## config.mk

```make
export PLATFORM = ihp-sg13g2
export DESIGN_NAME = ddr_ctrl_csr_gen
export DESIGN_NICKNAME = d
export VERILOG_FILES = /design/src/rtl/ddr_ctrl_csr_gen.sv
export SDC_FILE = /design/constraint.sdc
export NUM_CORES = 1
export LEC_CHECK = 0
export BUFFER_PORTS_ARGS = -buffer_cell sg13g2_buf_2
export CAP_MARGIN = 20
export CORE_ASPECT_RATIO = 0.9
export CORE_MARGIN = 22
export CORE_UTILIZATION = 51
export CTS_BUF_LIST = sg13g2_buf_4
export CTS_CLUSTER_DIAMETER = 200
export DETAILED_ROUTE_END_ITERATION = 10
export HOLD_SLACK_MARGIN = 0.12
export PLACE_DENSITY = 0.87
export SKIP_CTS_REPAIR_TIMING = 1
export SLEW_MARGIN = 40
export SYNTH_ARGS = -nofsm -noshare
export SYNTH_HDL_FRONTEND = slang
export SYNTH_SLANG_ARGS = --single-unit
```

## constraint.sdc

```tcl
create_clock -name i_hclk -period 7.4 [get_ports i_hclk]
set_input_delay 0.74 -clock i_hclk [delete_from_list [all_inputs] [get_ports i_hclk]]
set_output_delay 0.74 -clock i_hclk [all_outputs]
set_load 0.02 [all_outputs]
```

## src/rtl/ddr_ctrl_csr_gen.sv

```systemverilog
// DDR control-domain CSR file: double-buffered config, sampled status, sticky events.
// Optional CTRL.LOCK bit enabled by defining DDR_CTRL_CSR_LOCK_EN.
module ddr_ctrl_csr_gen #(
  parameter int AWIDTH = 32,
  parameter int DWIDTH = 32,
  parameter int NUM_CFG = 4,
  parameter int NUM_STA = 2,
  parameter logic [NUM_CFG*DWIDTH-1:0] CFG_POR = '0,
  parameter logic [DWIDTH-1:0] EVT_EN_POR = '0
) (
  input  logic                      i_hclk,
  input  logic                      i_hreset,
  input  logic                      i_write,
  input  logic                      i_read,
  input  logic [AWIDTH-1:0]         i_addr,
  input  logic [DWIDTH-1:0]         i_wdata,
  input  logic [DWIDTH/8-1:0]       i_wstrb,
  output logic [DWIDTH-1:0]         o_rdata,
  output logic                      o_error,
  output logic                      o_ready,
  input  logic                      i_update,
  output logic [NUM_CFG*DWIDTH-1:0] o_cfg,
  input  logic [NUM_STA*DWIDTH-1:0] i_sta,
  input  logic [DWIDTH-1:0]         i_evt,
  output logic                      o_irq
);

  localparam int SW = DWIDTH / 8;
  localparam int WW = AWIDTH - 2;

  typedef logic [WW-1:0] widx_t;

  localparam widx_t CFG_END = widx_t'(NUM_CFG);
  localparam widx_t EVT_A   = widx_t'(NUM_CFG + NUM_STA);
  localparam widx_t EN_A    = widx_t'(NUM_CFG + NUM_STA + 1);
  localparam widx_t CTL_A   = widx_t'(NUM_CFG + NUM_STA + 2);
  localparam widx_t MAP_END = widx_t'(NUM_CFG + NUM_STA + 3);

  logic [DWIDTH-1:0] shadow_q [NUM_CFG];
  logic [DWIDTH-1:0] shadow_d [NUM_CFG];
  logic [DWIDTH-1:0] active_q [NUM_CFG];
  logic [DWIDTH-1:0] active_d [NUM_CFG];
  logic [DWIDTH-1:0] sta_q [NUM_STA];
  logic [DWIDTH-1:0] sta_d [NUM_STA];
  logic [DWIDTH-1:0] evt_q, evt_d;
  logic [DWIDTH-1:0] evt_en_q, evt_en_d;
  logic              irq_q, irq_d;
  logic              locked;

  widx_t             w;
  logic              acc, mis, mapped;
  logic              hit_cfg, hit_sta, hit_evt, hit_en, hit_ctl;
  logic              upd_bit, lock_err, err, we;
  logic [DWIDTH-1:0] bmask;

  // Address decode, byte-lane mask and access error
  always_comb begin
    w        = i_addr[AWIDTH-1:2];
    acc      = i_read | i_write;
    mis      = i_addr[1:0] != 2'b00;
    mapped   = w < MAP_END;
    hit_cfg  = w < CFG_END;
    hit_sta  = (w >= CFG_END) && (w < EVT_A);
    hit_evt  = w == EVT_A;
    hit_en   = w == EN_A;
    hit_ctl  = w == CTL_A;
    upd_bit  = i_wdata[0] & i_wstrb[0];
    bmask    = '0;
    for (int b = 0; b < SW; b++) begin
      bmask[b*8 +: 8] = {8{i_wstrb[b]}};
    end
    lock_err = locked & i_write
             & (hit_cfg | hit_en | (hit_ctl & upd_bit));
    err      = acc & (~mapped | mis
             | (i_write & hit_sta) | lock_err);
    we       = i_write & ~err;
  end

  // Combinational read mux; zero when idle or errored
  always_comb begin
    o_rdata = '0;
    if (i_read && !err) begin
      for (int k = 0; k < NUM_CFG; k++) begin
        if (w == widx_t'(k)) o_rdata = shadow_q[k];
      end
      for (int s = 0; s < NUM_STA; s++) begin
        if (w == widx_t'(NUM_CFG + s)) o_rdata = sta_q[s];
      end
      if (hit_evt) o_rdata = evt_q;
      if (hit_en)  o_rdata = evt_en_q;
      if (hit_ctl) o_rdata[1] = locked;
    end
  end

  // Next-state for config, status, events and interrupt
  always_comb begin
    logic [DWIDTH-1:0] clr;
    logic              upd;
    clr      = '0;
    upd      = i_update;
    evt_en_d = evt_en_q;
    for (int k = 0; k < NUM_CFG; k++) begin
      shadow_d[k] = shadow_q[k];
      active_d[k] = active_q[k];
    end
    if (we) begin
      for (int k = 0; k < NUM_CFG; k++) begin
        if (w == widx_t'(k)) begin
          shadow_d[k] = (shadow_q[k] & ~bmask) | (i_wdata & bmask);
        end
      end
      if (hit_evt) clr = i_wdata & bmask;
      if (hit_en)  evt_en_d = (evt_en_q & ~bmask) | (i_wdata & bmask);
      if (hit_ctl && upd_bit) upd = 1'b1;
    end
    if (upd) begin
      for (int k = 0; k < NUM_CFG; k++) active_d[k] = shadow_q[k];
    end
    for (int s = 0; s < NUM_STA; s++) begin
      sta_d[s] = i_sta[s*DWIDTH +: DWIDTH];
    end
    evt_d = (evt_q & ~clr) | i_evt;
    irq_d = |(evt_q & evt_en_q);
  end

  // Register state
  always_ff @(posedge i_hclk or posedge i_hreset) begin
    if (i_hreset) begin
      for (int k = 0; k < NUM_CFG; k++) begin
        shadow_q[k] <= CFG_POR[k*DWIDTH +: DWIDTH];
        active_q[k] <= CFG_POR[k*DWIDTH +: DWIDTH];
      end
      for (int s = 0; s < NUM_STA; s++) sta_q[s] <= '0;
      evt_q    <= '0;
      evt_en_q <= EVT_EN_POR;
      irq_q    <= 1'b0;
    end else begin
      for (int k = 0; k < NUM_CFG; k++) begin
        shadow_q[k] <= shadow_d[k];
        active_q[k] <= active_d[k];
      end
      for (int s = 0; s < NUM_STA; s++) sta_q[s] <= sta_d[s];
      evt_q    <= evt_d;
      evt_en_q <= evt_en_d;
      irq_q    <= irq_d;
    end
  end

`ifdef DDR_CTRL_CSR_LOCK_EN
  logic lock_q, lock_d;

  // Sticky lock, set by CTRL bit1
  always_comb begin
    lock_d = lock_q | (we & hit_ctl & i_wdata[1] & i_wstrb[0]);
  end

  // Lock register
  always_ff @(posedge i_hclk or posedge i_hreset) begin
    if (i_hreset) lock_q <= 1'b0;
    else          lock_q <= lock_d;
  end

  assign locked = lock_q;
`else
  assign locked = 1'b0;
`endif

  // Active config packing
  always_comb begin
    o_cfg = '0;
    for (int k = 0; k < NUM_CFG; k++) begin
      o_cfg[k*DWIDTH +: DWIDTH] = active_q[k];
    end
  end

  assign o_error = err;
  assign o_ready = 1'b1;
  assign o_irq   = irq_q;

endmodule
```

==> out/results.tsv, run 1 <==
stage	metric	value	unit
status	status	finished, final reports clean	
sta	drv_fanout	0	
sta	clock_skew	0.0213	ns
pwr	p_sw_share	14.8	%
critical_path	cp-end-kind	primary output	
critical_path	required	6.66	ns
sta	hold_violations	0	
synthesis	yosysTopAreaCell	dfrbpq_1	
pwr	comb_power_share	4.2	%
critical_path	critPathBufInv	6	
critical_path	r2r_slack	6.45	ns
synthesis	yosys-top-cells-count	dfrbpq_1 (385), mux2_1 (322), a22oi_1 (104), nor2b_1 (51), o21ai_1 (45)	
placement	port_buffers	330	
synthesis	netlist_area	29900	sq um
cts	cts_buffers	58	
sta	tightest_slew	0.973	ns
floorplanning	fp.dieH	274	microns
synthesis	synth_top_area_share	63.1	%
synthesis	ys_seq_elements	385	
floorplanning	taps	0	
cts	cts.sinks	385	
synthesis	yosys_most_used_dff	dfrbpq_1	
placement	gp_congestion	0.576	
critical_path	crit_chain	buf_2 > nor2b_1 > buf_1 > buf_1 > and2_1 > buf_1 > buf_1 > a22oi_1 > nand3_1 > nor2b_1 > buf_2	
floorplanning	dieArea	81900	sq um
routing	num_vias	11800	
global_routing	track_usage	11.3	%
critical_path	slowest_delay	0.31	ns
global_routing	grt_overflow	0	
routing	detail-route-antenna-nets	0	
sta	fmax	288	MHz
sta	fin_setup_tns	0	ns
cells_and_area	fill_cells	2826	
synthesis	yosysWarnings	1	
pwr	cellLeakagePower	1710	nW
pwr	ir_drop	0.00142	V
cts	cts.reportedPaths.clkPinSlew	0.05	ns
floorplanning	die_x	299	microns
cells_and_area	drive_above_1_share	24.5	%
synthesis	ys_types	31	
synthesis	synth_cells	1247	
critical_path	crit_path_max_fanout	8	
routing	detail_route.wl_per_cell	43.2	microns
critical_path	path_common_cell	buf_1	
cells_and_area	nNetsFinal	1854	
pwr	intPower	3.17	mW
cells_and_area	finalCoreUtilization	58.7	%
cells_and_area	syn2layout_area_growth	13.4	%
global_routing	grt_pass1_wl	105	mm
floorplanning	initial_utilization	51.8	%
pwr	p_sw	552	uW
routing	drc	0	
synthesis	syn_nets	1416	
sta	slew_violations	0	
synthesis	yosys-top-cells-area	dfrbpq_1 (63%), mux2_1 (20%), a22oi_1 (3.8%), nor2b_1 (1.5%), o21ai_1 (1.4%)	
sta	rsz0062_at_grt	false	
floorplanning	io_pins	332	
cts	clock_latency	0.42	ns
synthesis	ys_seq_area_share	63.1	%
sta	finalSetupViolCount	0	
job	maxCapViolCount	0	
routing	vias_per_cell	6.97	
sta	setup_slack	3.92	ns
cts	clock-root-buffer	buf_4	
global_routing	grt_max_degree	9	
hold_path	holdCritPathClass	flip-flop to flip-flop	
floorplanning	rows	60	
cts	cts_tree	built	
synthesis	synth_most_common_cell	dfrbpq_1	
routing	routed_wl	73.1	mm
routing	firstDrtPassIters	5	
sta	period_minus_slack	3.48	ns
sta	post-route-period-util	47.0	%
pwr	p_per_area	110	nW/um^2
critical_path	crit_path_start_kind	input pin	
critical_path	cp_slowest_cell	buf_1	
cells_and_area	n_antenna_cell	0	
synthesis	syn_area_per_cell	24.0	sq um
global_routing	grt_pass1_vias	12300	
critical_path	arrival	2.74	ns
pwr	pwr-share-seq	74.8	%
cts	clock_path_buffers	3	
critical_path	critPathTopFamily	buffers and inverters	
global_routing	antenna_found_initial	0	
placement	dp_worst_setup_slack	4.00	ns
routing	first_iter_violations	677	
pwr	p_clk_share	21.1	%
floorplanning	core	57800	sq um
cts	htreeDepth	3	
placement	hpwlAfterDp	58.0	mm
sta	relSlewSlack	61.2	%
critical_path	critPathKind	input pin to primary output	
[worst reg2reg max path, stage delays in order (launching register included)]
cell and delay (ns):
dfrbpq_1 0.21, a22oi_1 0.22, nand4_1 0.20, or4_1 0.19
[per-layer routing]
| metal | wire length, microns | GRT usage [%] | vias to the layer above |
|---|---|---|---|
| Metal1 | - | - | 5669 |
| Metal2 | 37000 | 27.2 | 5768 |
| Metal3 | 33500 | 18.5 | 348 |
| Metal4 | 2510 | 0.383 | 4 |
| Metal5 | 52 | 0 | - |
[metrics by stage]
step	instance area (sq um)	hold slack, ns	cells	total power, mW
after floorplan	29900	0.290	1247	2.93
after global placement	33000	0.304	1625	2.97
after detailed placement	33000	0.309	1625	2.98
after CTS	33900	0.324	1692	3.71
after global routing	33900	0.331	1692	3.79
final	33900	0.319	1692	3.72
[logic make-up after synthesis]
family,share of synthesized area (%)
other cells,0.0243
buf+inv,3.78
simple gates,7.10
mux,19.5
compound gates,6.51
flops,63.1
[cell type report]
type / instances / area (sq um) / area share [%]
flip-flops and latches: 385 / 18900 / 55.6
multi-input cells: 737 / 9920 / 29.2
repair buffers: 464 / 3970 / 11.7
clock buffers: 65 / 943 / 2.78
inverters: 38 / 209 / 0.615
clock inverters: 2 / 23.6 / 0.0695
tie cells: 1 / 7.26 / 0.0214
[layout by cell type, fill, tap and decap left out, drive strengths merged]
cell type	n
a21o	2
a21oi	41
a221oi	1
a22oi	104
and2	22
and3	2
and4	1
buf	529
dfrbpq	385
inv	40
mux2	322
nand2	19
nand2b	20
nand3	37
nand4	13
nor2	30
nor2b	51
nor3	14
nor4	10
o21ai	45
or2	1
or3	1
or4	1
tiehi	1
[flip-flops by register name, indices dropped and copies added (netlist names)]
signal    flops
evt_en_q     32
evt_q        32
o_cfg       128
o_irq         1
shadow_q    128
sta_q        64
[path summary, 6_finish.rpt]
path	start	to	cells past startpoint
min reg2reg	o_cfg[116]$_DFFE_PP0P_	o_cfg[116]$_DFFE_PP0P_	1
max in group asynchronous	i_hreset	o_cfg[28]$_DFFE_PP0P_	8
min in group asynchronous	i_hreset	o_cfg[108]$_DFFE_PP0P_	3
min	o_cfg[116]$_DFFE_PP0P_	o_cfg[116]$_DFFE_PP0P_	1
max reg2reg	evt_en_q[2]$_DFFE_PP0P_	o_irq$_DFF_PP0_	3
max	i_addr[2]	o_rdata[5]	11
[power groups by stage]
| stage | Clock, mW | Combinational, mW | Sequential (mW) |
|---|---|---|---|
| after floorplan | 0 | 0.0803 | 2.85 |
| after global placement | 0 | 0.147 | 2.82 |
| after detailed placement | 0 | 0.152 | 2.82 |
| after CTS | 0.779 | 0.153 | 2.78 |
| after global routing | 0.849 | 0.165 | 2.78 |
| final | 0.784 | 0.154 | 2.78 |
Note: power is estimated with default switching activity, not from simulation.
==> run 2: changes to the inputs <==
==> constraint.sdc (replaced) <==
create_clock -name i_hclk -period 3.19 [get_ports i_hclk]
set_input_delay 0.319 -clock i_hclk [delete_from_list [all_inputs] [get_ports i_hclk]]
set_output_delay 0.319 -clock i_hclk [all_outputs]
set_load 0.02 [all_outputs]
==> run 2 against run 1 <==
Effect of this change:
- clock skew increased by 0.0084 ns
- power increased by 130%
- routed wire length increased by 4.6%
- register-to-register slack got worse by 4.2 ns
- setup slack got worse by 3.3 ns
- non-clock buffer count increased by 135
- global-route usage increased by 0.052 points
- utilization increased by 3.6 points
- final cell count increased by 8.0%
- design area increased by 6.2%
- via count increased by 5.4%
- largest power group unchanged
==> out/results.tsv, run 2 (synthesis gave the netlist of run 1 again) <==
stage	metric	value	unit	change
sta	finalSetupViolCount	0		unchanged
placement	hpwlAfterDp	58.5	mm	was 58.0 mm
cells_and_area	final_cell_mix	dfrbpq_1 (385), buf_2 (341), mux2_1 (322), buf_1 (140), dlygate4sd3_1 (114)		was dfrbpq_1 (385), buf_2 (330), mux2_1 (322), buf_1 (134), a22oi_1 (104)
routing	routed_wl	76.4	mm	was 73.1 mm
global_routing	grt_pass1_wl	105	mm	about the same
floorplanning	initial_utilization	51.8	%	unchanged
critical_path	cp-end-kind	primary output		unchanged
floorplanning	rows	60		unchanged
global_routing	track_usage	11.4	%	was 11.3%
routing	drc	0		unchanged
global_routing	grt_overflow	0		unchanged
cells_and_area	nNetsFinal	1989		was 1,854
cells_and_area	n_antenna_cell	0		unchanged
routing	first_iter_violations	893		was 677
cts	clock_path_buffers	3		unchanged
cts	clock_latency	0.41	ns	was 0.42 ns
routing	num_vias	12400		was 11.8k
sta	fin_setup_tns	0	ns	unchanged
routing	metal4_length	4.41	mm	was 2.51 mm
pwr	cellLeakagePower	1640	nW	was 1710 nW
cts	cts.reportedPaths.clkPinSlew	0.06	ns	was 0.05 ns
floorplanning	io_pins	332		unchanged
cts	cts_tree	built		unchanged
pwr	p_per_area	242	nW/um^2	was 110 nW/um^2
sta	drv_fanout	0		unchanged
routing	route.metal3.wl	33.3	mm	was 33.5 mm
routing	detail_route.wl_per_cell	41.8	microns	was 43.2 microns
cells_and_area	syn2layout_area_growth	20.4	%	was 13.4%
sta	post-route-period-util	80.2	%	
routing	wl_metal2	38.7	mm	was 37.0 mm
critical_path	required	2.87	ns	was 6.66 ns
cells_and_area	final_common_cell	dfrbpq_1		unchanged
global_routing	antenna_found_initial	0		unchanged
cts	clock-root-buffer	buf_4		unchanged
sta	hold_violations	0		unchanged
status	status	finished, final reports clean		unchanged
critical_path	crit_path_start_kind	input pin		unchanged
sta	rsz0062_at_grt	false		unchanged
global_routing	grt_pass1_vias	12300		about the same
pwr	ir_drop	0.00254	V	was 0.00142 V
sta	fmax	391	MHz	
floorplanning	dieArea	81900	sq um	unchanged
sta	period_minus_slack	2.56	ns	
sta	tightest_slew	0.668	ns	was 0.973 ns
floorplanning	taps	0		unchanged
floorplanning	fp.dieH	274	microns	unchanged
critical_path	critPathKind	input pin to primary output		unchanged
floorplanning	die_x	299	microns	unchanged
routing	detail-route-antenna-nets	0		unchanged
cts	cts_buffers	58		unchanged
critical_path	arrival	2.24	ns	was 2.74 ns
sta	clock_skew	0.0297	ns	was 0.0213 ns
placement	port_buffers	330		unchanged
cells_and_area	finalCoreUtilization	62.3	%	was 58.7%
sta	setup_slack	0.633	ns	was 3.92 ns
hold_path	holdCritPathClass	input pin to flip-flop		was flip-flop to flip-flop
placement	gp_congestion	0.565		was 0.576
routing	vias_per_cell	6.80		was 6.97
sta	slew_violations	0		unchanged
cts	htreeDepth	3		unchanged
global_routing	grt_max_degree	9		unchanged
cts	cts.sinks	385		unchanged
placement	dp_worst_setup_slack	0.629	ns	was 4.00 ns
critical_path	crit_path_max_fanout	8		unchanged
cells_and_area	drive_above_1_share	23.5	%	was 24.5%
job	maxCapViolCount	0		unchanged
sta	relSlewSlack	73.3	%	was 61.2%
floorplanning	core	57800	sq um	unchanged
routing	firstDrtPassIters	5		unchanged
==> run 2: cell count changes in the layout (fill, tap and decap cells not counted), sizes merged <==
cell	change
buf	+21
dlygate4sd3	+114
==> run 2: critical path, cell delays in order <==
cell and delay, ns:
buf_2 0.08, nor2b_1 0.28, buf_1 0.24, and2_1 0.30, buf_1 0.25, buf_1 0.24
a22oi_1 0.13, and2_1 0.11, a21oi_1 0.14, buf_2 0.15
==> run 2: area by class of cell <==
| cell class | instances | area [sq um] |
|---|---|---|
| fill | 2623 | 21800 |
| multi-input combinational | 737 | 9920 |
| clock buffer | 65 | 943 |
| inverter | 38 | 212 |
| tie | 1 | 7.26 |
| clock inverter | 2 | 23.6 |
| timing repair buffer | 599 | 6060 |
| sequential | 385 | 18900 |
==> run 2: worst paths after layout <==
check | start | to | slack (ns) | cells after the start
worst max-delay path | i_addr[2] | o_rdata[23] | 0.63 | 10
worst min-delay path | i_wdata[29] | shadow_q[125]$_DFFE_PP0P_ | 0.16 | 2
worst max register to register | evt_q[3]$_DFF_PP0_ | o_irq$_DFF_PP0_ | 2.24 | 3
worst min register to register | o_cfg[9]$_DFFE_PP0P_ | o_cfg[9]$_DFFE_PP0P_ | 0.32 | 1
max in group asynchronous | i_hreset | o_cfg[20]$_DFFE_PP0P_ | 1.53 | 8
min in group asynchronous | i_hreset | o_cfg[43]$_DFFE_PP0P_ | 0.53 | 3
==> run 2: metal layers <==
layer   up-vias  GRT usage (%)  part of all wire [%]
Metal2     5956           27.4                    51
Metal4        6          0.424                   5.8
Metal1     5928              -                     -
Metal5        -              0                 0.054
Metal3      538           18.5                    44
==> run 2: power by group <==
part           total, mW  internal [mW]  switching (mW)
clock network       1.82          0.758            1.06
registers           6.45           6.44          0.0108
logic              0.460          0.229           0.231
total               8.73           7.43            1.31
==> run 2: stage by stage <==
step,hold WS (ns),total power [mW],instances,instance area (sq um)
after floorplan,0.290,6.75,1247,29900
after global placement,0.307,6.90,1646,33200
after detailed placement,0.309,6.91,1646,33200
after CTS,-0.0183,8.61,1713,34200
after global routing,0.120,8.90,1827,36000
final,0.158,8.73,1827,36000
==> run 3: changes to the inputs <==
--- a/config.mk
+++ b/config.mk
@@ -9,12 +9,12 @@
 export CAP_MARGIN = 20
 export CORE_ASPECT_RATIO = 0.9
 export CORE_MARGIN = 22
-export CORE_UTILIZATION = 51
+export CORE_UTILIZATION = 56
 export CTS_BUF_LIST = sg13g2_buf_4
 export CTS_CLUSTER_DIAMETER = 200
 export DETAILED_ROUTE_END_ITERATION = 10
 export HOLD_SLACK_MARGIN = 0.12
-export PLACE_DENSITY = 0.87
+export PLACE_DENSITY = 0.91
 export SKIP_CTS_REPAIR_TIMING = 1
 export SLEW_MARGIN = 40
 export SYNTH_ARGS = -nofsm -noshare
==> constraint.sdc (replaced) <==
create_clock -name i_hclk -period 2.6 [get_ports i_hclk]
set_input_delay 0.26 -clock i_hclk [delete_from_list [all_inputs] [get_ports i_hclk]]
set_output_delay 0.26 -clock i_hclk [all_outputs]
set_load 0.02 [all_outputs]
==> run 3 against run 2 <==
Effect of this change:
- non-clock buffer count is 37 higher
- combinational power is 27% higher
- register-to-register slack worse by 0.60 ns
- sequential share of layout area is 0.76 points lower
- critical path type unchanged
- critical endpoint is now o_rdata[14]
==> out/results.tsv, run 3 (synthesis gave the netlist of run 1 again) <==
stage	metric	value	unit	change
status	status	finished, final reports clean		unchanged
global_routing	antenna_found_initial	0		unchanged
global_routing	grt_pass1_wl	103	mm	was 105 mm
sta	fmax	450	MHz	
cells_and_area	ff_latch_area	18900	sq um	unchanged
cells_and_area	drive_above_1_share	22.9	%	was 23.5%
routing	firstDrtPassIters	5		unchanged
routing	first_iter_violations	905		was 893
floorplanning	die_x	288	microns	was 299 microns
job	maxCapViolCount	0		unchanged
global_routing	grt_max_degree	9		unchanged
floorplanning	dieArea	75700	sq um	was 81,900 sq um
cells_and_area	finalCoreUtilization	69.7	%	was 62.3%
sta	tightest_slew	0.770	ns	was 0.668 ns
critical_path	arrival	1.96	ns	was 2.24 ns
routing	detail_route.wl_per_cell	42.3	microns	was 41.8 microns
critical_path	r2r_end	evt_q[4]$_DFF_PP0_		was o_irq$_DFF_PP0_
critical_path	required	2.34	ns	was 2.87 ns
sta	fin_setup_tns	0	ns	unchanged
floorplanning	fp.dieH	263	microns	was 274 microns
floorplanning	rows	57		was 60
critical_path	crit_path_start_kind	input pin		unchanged
routing	vias_per_cell	6.95		was 6.80
pwr	ir_drop	0.00544	V	was 0.00254 V
critical_path	r2r_start	evt_q[4]$_DFF_PP0_		was evt_q[3]$_DFF_PP0_
sta	post-route-period-util	85.5	%	
cts	clock_latency	0.43	ns	was 0.41 ns
cts	clock-root-buffer	buf_4		unchanged
sta	rsz0062_at_grt	false		unchanged
hold_path	holdCritPathClass	input pin to async pin		was input pin to flip-flop
routing	drc	0		unchanged
sta	period_minus_slack	2.22	ns	
cts	clock_path_buffers	3		unchanged
critical_path	critPathKind	input pin to primary output		unchanged
sta	clock_skew	0.0288	ns	was 0.0297 ns
cells_and_area	final_common_cell	dfrbpq_1		unchanged
cts	cts.reportedPaths.clkPinSlew	0.05	ns	was 0.06 ns
pwr	p_per_area	294	nW/um^2	was 242 nW/um^2
floorplanning	taps	0		unchanged
cts	cts_buffers	58		unchanged
global_routing	grt_overflow	0		unchanged
global_routing	grt_pass1_vias	12200		was 12.3k
placement	gp_congestion	0.574		was 0.565
cells_and_area	nNetsFinal	2026		was 1,989
floorplanning	core	52400	sq um	was 57,800 sq um
sta	relSlewSlack	69.3	%	was 73.3%
routing	detail-route-antenna-nets	0		unchanged
critical_path	endpoint	o_rdata[14]		was o_rdata[23]
floorplanning	io_pins	332		unchanged
pwr	cellLeakagePower	1290	nW	was 1640 nW
cells_and_area	multi_input_area	9920	sq um	unchanged
floorplanning	initial_utilization	57.1	%	was 51.8%
placement	port_buffers	330		unchanged
sta	slew_violations	0		unchanged
sta	hold_violations	0		unchanged
cts	cts.sinks	385		unchanged
cells_and_area	fill_cells	2099		was 2,623
routing	routed_wl	78.8	mm	was 76.4 mm
routing	num_vias	13000		was 12.4k
critical_path	crit_path_max_fanout	8		unchanged
critical_path	r2r_slack	1.64	ns	was 2.24 ns
global_routing	track_usage	12.2	%	was 11.4%
cells_and_area	final_cell_mix	dfrbpq_1 (385), buf_2 (341), mux2_1 (322), dlygate4sd3_1 (147), buf_1 (147)		was dfrbpq_1 (385), buf_2 (341), mux2_1 (322), buf_1 (140), dlygate4sd3_1 (114)
sta	drv_fanout	0		unchanged
sta	finalSetupViolCount	0		unchanged
placement	dp_worst_setup_slack	0.372	ns	was 0.629 ns
critical_path	r2r_cells	3		unchanged
placement	hpwlAfterDp	57.5	mm	was 58.5 mm
critical_path	cp-end-kind	primary output		unchanged
critical_path	crit_start	i_addr[4]		was i_addr[2]
sta	setup_slack	0.377	ns	was 0.633 ns
cells_and_area	syn2layout_area_growth	22.2	%	was 20.4%
cells_and_area	n_antenna_cell	0		unchanged
cts	htreeDepth	3		unchanged
cts	cts_tree	built		unchanged
[run 3: how the worst min path moves through the flow]
| stage | endpoint | from |
|---|---|---|
| finish | sta_q[54]$_DFF_PP0_ | i_hreset |
| global route | evt_en_q[18]$_DFFE_PP0P_ | i_hreset |
| CTS | sta_q[32]$_DFF_PP0_ | i_sta[0] |
| detailed placement | o_cfg[85]$_DFFE_PP0P_ | o_cfg[85]$_DFFE_PP0P_ |
| global placement | evt_q[23]$_DFF_PP0_ | evt_q[23]$_DFF_PP0_ |
| floorplan | evt_q[16]$_DFF_PP0_ | evt_q[16]$_DFF_PP0_ |
[run 3: cell type report]
cell class,count,share of cell area [%]
tie cells,1,0.0199
repair buffers,636,18.0
flip-flops and latches,385,51.6
clock buffers,65,2.58
multi-input cells,737,27.1
inverters,38,0.581
clock inverters,2,0.0645
[run 3: per-layer routing]
layer | wire (microns) | vias up | global-route usage (%)
Metal2 | 40200 | 6320 | 29.4
Metal3 | 33600 | 626 | 19.4
Metal4 | 5040 | 6 | 1.06
Metal1 | - | 6010 | -
Metal5 | 40 | - | 0.0872
[run 3: where the power goes]
group	internal (mW)	switching (mW)
sequential	7.90	0.0126
combinational	0.288	0.294
clock	0.929	1.33
total	9.12	1.64
[run 3: through the flow]
stage / std cells / hold slack, ns / total power, mW / cell area, sq um
final: 1864 / 0.247 / 10.8 / 36500
after global routing: 1864 / 0.212 / 11.0 / 36500
after CTS: 1717 / -0.105 / 10.6 / 34100
after detailed placement: 1650 / 0.309 / 8.47 / 33200
after global placement: 1650 / 0.307 / 8.46 / 33200
after floorplan: 1247 / 0.290 / 8.28 / 29900
[run 3: critical path: stages]
cell and delay [ns]:
buf_2 0.08, buf_1 0.19, buf_1 0.26, buf_1 0.20
buf_1 0.25, mux2_1 0.21, a22oi_1 0.08, nand2b_1 0.09
nand3_1 0.10, nor2b_1 0.11, buf_2 0.13
